**config.mk**
```make
export PLATFORM = asap7
export DESIGN_NAME = minv_io_ctrl
export DESIGN_NICKNAME = d
export VERILOG_FILES = /design/src/rtl/minv_io_ctrl.sv
export SDC_FILE = /design/constraint.sdc
export NUM_CORES = 2
export LEC_CHECK = 0
export ABC_AREA = 1
export BUFFER_PORTS_ARGS = -buffer_cell BUFx4_ASAP7_75t_R
export CORE_ASPECT_RATIO = 0.7
export CORE_UTILIZATION = 61
export CORNER = WC
export CTS_CLUSTER_SIZE = 24
export DETAILED_ROUTE_END_ITERATION = 6
export PLACE_DENSITY = 0.88
export SLEW_MARGIN = 20
export SYNTH_ARGS = -nofsm -noshare
export SYNTH_HDL_FRONTEND = slang
export SYNTH_SLANG_ARGS = --single-unit
export TNS_END_PERCENT = 1
```
**constraint.sdc**
```tcl
# times in ps, capacitances in fF
create_clock -name clk -period 12120 [get_ports clk]
set_input_delay 3636 -clock clk [delete_from_list [all_inputs] [get_ports clk]]
set_output_delay 3636 -clock clk [all_outputs]
set_load 2 [all_outputs]
```
**src/rtl/minv_io_ctrl.sv**
```systemverilog
// Host-side sequencer for the MINV_modify core: streams a/p in, fires, waits for ready, unloads x1/x2.
// Optional WAIT-state watchdog enabled by defining MINV_TIMEOUT_EN.
module minv_io_ctrl #(
    parameter int DW        = 16,
    parameter int NW        = 16,
    parameter int TO_CYCLES = 65536
) (
    input  logic             clk,
    input  logic             rst,
    input  logic             start,
    input  logic [DW*NW-1:0] a_in,
    input  logic [DW*NW-1:0] p_in,
    output logic             busy,
    output logic [DW-1:0]    datain,
    output logic             loada,
    output logic             loadp,
    output logic             minv_en,
    input  logic             minv_rdy,
    input  logic             minv_flag,
    input  logic [DW-1:0]    regx1out,
    input  logic [DW-1:0]    regx2out,
    output logic             outx1,
    output logic             outx2,
    output logic [DW*NW-1:0] x1_res,
    output logic [DW*NW-1:0] x2_res,
    output logic             flag_res,
    output logic             done,
    output logic             timeout
);

    localparam int W  = DW * NW;
    localparam int CW = (NW > 1) ? $clog2(NW) : 1;
    localparam logic [CW-1:0] LAST = CW'(NW - 1);

    typedef enum logic [2:0] {
        S_IDLE, S_LOADA, S_LOADP, S_FIRE, S_WAIT, S_UNLD, S_DRAIN, S_DONE
    } state_t;

    state_t                 state;
    logic [CW-1:0]          cnt;
    logic [CW-1:0]          cnt_nx;
    logic [NW-1:0][DW-1:0]  a_reg;
    logic [NW-1:0][DW-1:0]  p_reg;

    assign cnt_nx = cnt + 1'b1;

`ifdef MINV_TIMEOUT_EN
    localparam int TW = $clog2(TO_CYCLES + 1);
    logic [TW-1:0] wcnt;
`else
    assign timeout = 1'b0;
`endif

    // Outputs are registered alongside the state, so they always describe the current state.
    always_ff @(posedge clk or posedge rst) begin
        if (rst) begin
            state    <= S_IDLE;
            cnt      <= '0;
            a_reg    <= '0;
            p_reg    <= '0;
            busy     <= 1'b0;
            datain   <= '0;
            loada    <= 1'b0;
            loadp    <= 1'b0;
            minv_en  <= 1'b0;
            outx1    <= 1'b0;
            outx2    <= 1'b0;
            x1_res   <= '0;
            x2_res   <= '0;
            flag_res <= 1'b0;
            done     <= 1'b0;
`ifdef MINV_TIMEOUT_EN
            wcnt     <= '0;
            timeout  <= 1'b0;
`endif
        end else begin
            done    <= 1'b0;
            minv_en <= 1'b0;
            case (state)
                S_IDLE: begin
                    if (start) begin
                        state    <= S_LOADA;
                        busy     <= 1'b1;
                        a_reg    <= a_in;
                        p_reg    <= p_in;
                        cnt      <= '0;
                        loada    <= 1'b1;
                        datain   <= a_in[DW-1:0];
                        x1_res   <= '0;
                        x2_res   <= '0;
                        flag_res <= 1'b0;
                    end
                end
                S_LOADA: begin
                    if (cnt == LAST) begin
                        cnt    <= '0;
                        loada  <= 1'b0;
                        loadp  <= 1'b1;
                        datain <= p_reg[0];
                        state  <= S_LOADP;
                    end else begin
                        cnt    <= cnt_nx;
                        datain <= a_reg[cnt_nx];
                    end
                end
                S_LOADP: begin
                    if (cnt == LAST) begin
                        cnt     <= '0;
                        loadp   <= 1'b0;
                        minv_en <= 1'b1;
                        datain  <= '0;
                        state   <= S_FIRE;
                    end else begin
                        cnt    <= cnt_nx;
                        datain <= p_reg[cnt_nx];
                    end
                end
                S_FIRE: begin
`ifdef MINV_TIMEOUT_EN
                    wcnt <= '0;
`endif
                    state <= S_WAIT;
                end
                S_WAIT: begin
`ifdef MINV_TIMEOUT_EN
                    // The pulse cycle is the last WAIT cycle; it wins over a coincident ready.
                    if (timeout) begin
                        timeout <= 1'b0;
                        busy    <= 1'b0;
                        state   <= S_IDLE;
                    end else if (minv_rdy) begin
                        flag_res <= minv_flag;
                        cnt      <= '0;
                        outx1    <= 1'b1;
                        outx2    <= 1'b1;
                        state    <= S_UNLD;
                    end else begin
                        wcnt <= wcnt + 1'b1;
                        if (wcnt == TW'(TO_CYCLES - 2))
                            timeout <= 1'b1;
                    end
`else
                    if (minv_rdy) begin
                        flag_res <= minv_flag;
                        cnt      <= '0;
                        outx1    <= 1'b1;
                        outx2    <= 1'b1;
                        state    <= S_UNLD;
                    end
`endif
                end
                S_UNLD: begin
                    // Read data trails the enable by one cycle, so cycle 0 has nothing to capture.
                    if (cnt != '0) begin
                        x1_res <= {regx1out, x1_res[W-1:DW]};
                        x2_res <= {regx2out, x2_res[W-1:DW]};
                    end
                    if (cnt == LAST) begin
                        outx1 <= 1'b0;
                        outx2 <= 1'b0;
                        state <= S_DRAIN;
                    end else begin
                        cnt <= cnt_nx;
                    end
                end
                S_DRAIN: begin
                    x1_res <= {regx1out, x1_res[W-1:DW]};
                    x2_res <= {regx2out, x2_res[W-1:DW]};
                    done   <= 1'b1;
                    state  <= S_DONE;
                end
                S_DONE: begin
                    busy  <= 1'b0;
                    state <= S_IDLE;
                end
                default: begin
                    busy  <= 1'b0;
                    state <= S_IDLE;
                end
            endcase
        end
    end

endmodule

```
==> results.yml <==
timing:
  worst_pin_slew_ps: 288
  period_minus_slack_ps: 4299
  max-slew-margin-rel: 0.101
  fin_tns_setup_ps: 0
  post-route-period-util: 0.355
  rsz0062_at_grt: "false"
  fmax_mhz: 233
  fin_skew_ps: 21.1
  hold_violations: 0
  setup_viol: 0
  final_max_slew_viol_count: 0
  setup_slack_ps: 7821
placement:
  gp_routability_congestion: 0.676
  post-place-ws_ps: 7708
  hpwl_um: 17100
  portBuffers: 1084
critical_path:
  startpoint: "start"
  r2r_start: "cnt[0]$_DFFE_PP0P_"
  r2r_end: "x1_res[165]$_DFFE_PP0P_"
  ff2ff_setup_slack_ps: 11055
  rr_worst_depth: 8
  slowest_stage: "BUFx5"
  worstPathMaxFanout: 83
  slowest_delay_ps: 151
  critPathRequiredTime_ps: 12257
  path_buf_inv: 7
  cpLargestDelayFamily: "buffers and inverters"
  startpoint_type: "input port"
  worstSetupPathType: "input port to flip-flop"
  path_cells: "BUFx4, INVx1, NOR2x2, BUFx5, BUFx5, BUFx5, BUFx16f, BUFx16f, NOR2x1, AO21x1"
  cp-end-kind: "flip-flop"
  crit_arrival_ps: 4436
  path_common_cell: "BUFx5"
floorplanning:
  initial_core_util: 0.616
  die_h_um: 31.1
  rows: 107
  boundaryPins: 1086
  fp.dieW_um: 43.6
  die-area_um2: 1360
  core_area_um2: 1200
global_route:
  grt_usage: 0.191
  grt_pass1_wl_um: 31300
  global_route.overflow_total: 0
  grt_max_degree: 95
  grt_pass1_vias: 46898
clock_tree:
  clockBufferDepth: 3
  post_cts_resize_count: 0
  htreeDepth: 2
  post-cts-setup-buffers: 0
  clk_latency_ps: 161
  cts_tree: "built"
  cts_buffers: 53
  cts_sinks: 1054
  clkTransAtPathRegs_ps: 26
  cts_root_buf: "BUFx8"
  ctsHoldBuffers: 0
yosys:
  yosys_warnings: 1
  ys_types: 34
  ys_seq_elements: 1054
  synthSimpleGateAreaFrac: 0.154
  synth_cells: 4488
  synth_comb_area_leader: "compound AO/OA/AOI/OAI gates"
  synth_top_cell_by_area: "DFFASRHQNx1"
  synth_area_um2: 740
  yosys.area_share.adder: 0
  syn-mean-instance-area_um2: 0.165
  synth_ff_type: "DFFASRHQNx1"
  synth-xor-area-share: 0.00130
  synthTopCellsByArea: "DFFASRHQNx1, OAI22x1, NOR2x1"
  ys_async_sr_fraction: 1.00
  synth_compound_area_frac: 0.222
  ys_seq_area_frac: 0.540
  synth_top_area_frac: 0.540
pwr:
  power_mw: 0.456
  p_per_area_nw_per_um2: 501
  leakage_nw: 9510
  peakVddDrop_mv: 0.312
layout:
  n_antenna_cell: 0
  final_common_cell: "BUFx4"
  drive_above_1_share: 0.206
  finalNetCount: 6997
  fill_cells: 5299
  final_cell_mix: "BUFx4, DFFASRHQNx1, TIEHIx1"
  area_growth_pct: 23.1
drt:
  viasPerCell: 8.01
  routed_wl_um: 22400
  drt_iter0_markers: 2005
  vias: 54070
  drt_first_pass_iters: 4
  antenna_left: 0
  route.detailed.drc: 0
  wl_per_cell_um: 3.32
hold_path:
  min_from: "x1_res[223]$_DFFE_PP0P_"
  min_path_type: "flip-flop to flip-flop"
  holdPathStages: 1
  holdPathEnd: "x1_res[207]$_DFFE_PP0P_"
status:
  status: "complete, no violations"
run:
  maxCapViolations: 0
-- cell usage after synthesis, types with 2 or more instances --
cell type,count
DFFASRHQNx1,1054
NOR2x1,778
OAI22x1,609
INVx1,597
AO21x1,537
NOR3x1,240
OAI21x1,115
AOI21x1,113
BUFx2,96
BUFx3,95
BUFx4f,77
BUFx6f,59
NAND2x1,42
AND2x2,20
OA21x2,16
AND3x1,6
BUFx4,6
XOR2x2,5
BUFx10,3
NAND2x2,3
BUFx5,2
INVx3,2
OR3x1,2
-- logic make-up (layout without fill, tap and decap cells) --
kind of cell	count (synthesis)	count (layout)
AND/OR/NAND/NOR	1094	1094
other	2	1055
AO/OA/AOI/OAI	1392	1392
XOR/XNOR	6	6
flip-flops	1054	1054
buffers and inverters	940	1880
-- where the power goes --
group	leakage (nW)	internal (mW)	switching [mW]
registers	2280	0.126	0.0403
clock network	455	0.0284	0.0276
logic	6770	0.0938	0.130
-- area by class of cell --
type / instances / area, um^2 / share of cell area
flip-flops and latches: 1054 / 400 / 0.439
multi-input cells: 2492 / 279 / 0.306
repair buffers: 1191 / 130 / 0.142
tie cells: 1055 / 46.1 / 0.0507
inverters: 601 / 26.6 / 0.0292
clock buffers: 81 / 20.7 / 0.0227
well taps: 268 / 7.81 / 0.00858
clock inverters: 7 / 1.22 / 0.00134
-- metal layers --
layer	up-vias	wire, um	track usage
M7	-	3	0
M1	17671	-	-
M2	29249	5960	0.412
M3	6037	9930	0.345
M4	1047	4440	0.104
M5	50	1950	0.0932
M6	16	113	0.00806
-- per-stage QoR --
stage / instance area (um^2) / hold slack [ps] / util / std cells
after floorplan: 786 / 79.3 / - / 5541
after global placement: 878 / 83.0 / 0.731 / 6627
after detailed placement: 878 / 83.5 / 0.731 / 6629
after CTS: 900 / 82.3 / 0.749 / 6717
after global routing: 911 / 85.7 / 0.758 / 6749
final: 911 / 78.9 / 0.758 / 6749
-- worst reg2reg max path: stages (launching register included) --
cell and delay (ps):
DFFASRHQNx1 149, BUFx5 130, AND4x1 88, NAND2x1 32
NAND2x2 64, BUFx5 128, BUFx5 196, BUFx5 162
OAI22x1 96
-- worst max-delay path by stage --
stage / end / slack (ps) / cells past startpoint
after floorplan: a_reg[0]$_DFFE_PP0P_ / 3274 / 1
after global placement: a_reg[157]$_DFFE_PP0P_ / 7718 / 8
after detailed placement: a_reg[155]$_DFFE_PP0P_ / 7708 / 8
after CTS: a_reg[155]$_DFFE_PP0P_ / 7864 / 8
after global routing: a_reg[157]$_DFFE_PP0P_ / 7825 / 10
final: a_reg[157]$_DFFE_PP0P_ / 7821 / 10
(Power assumes the default switching activity.)
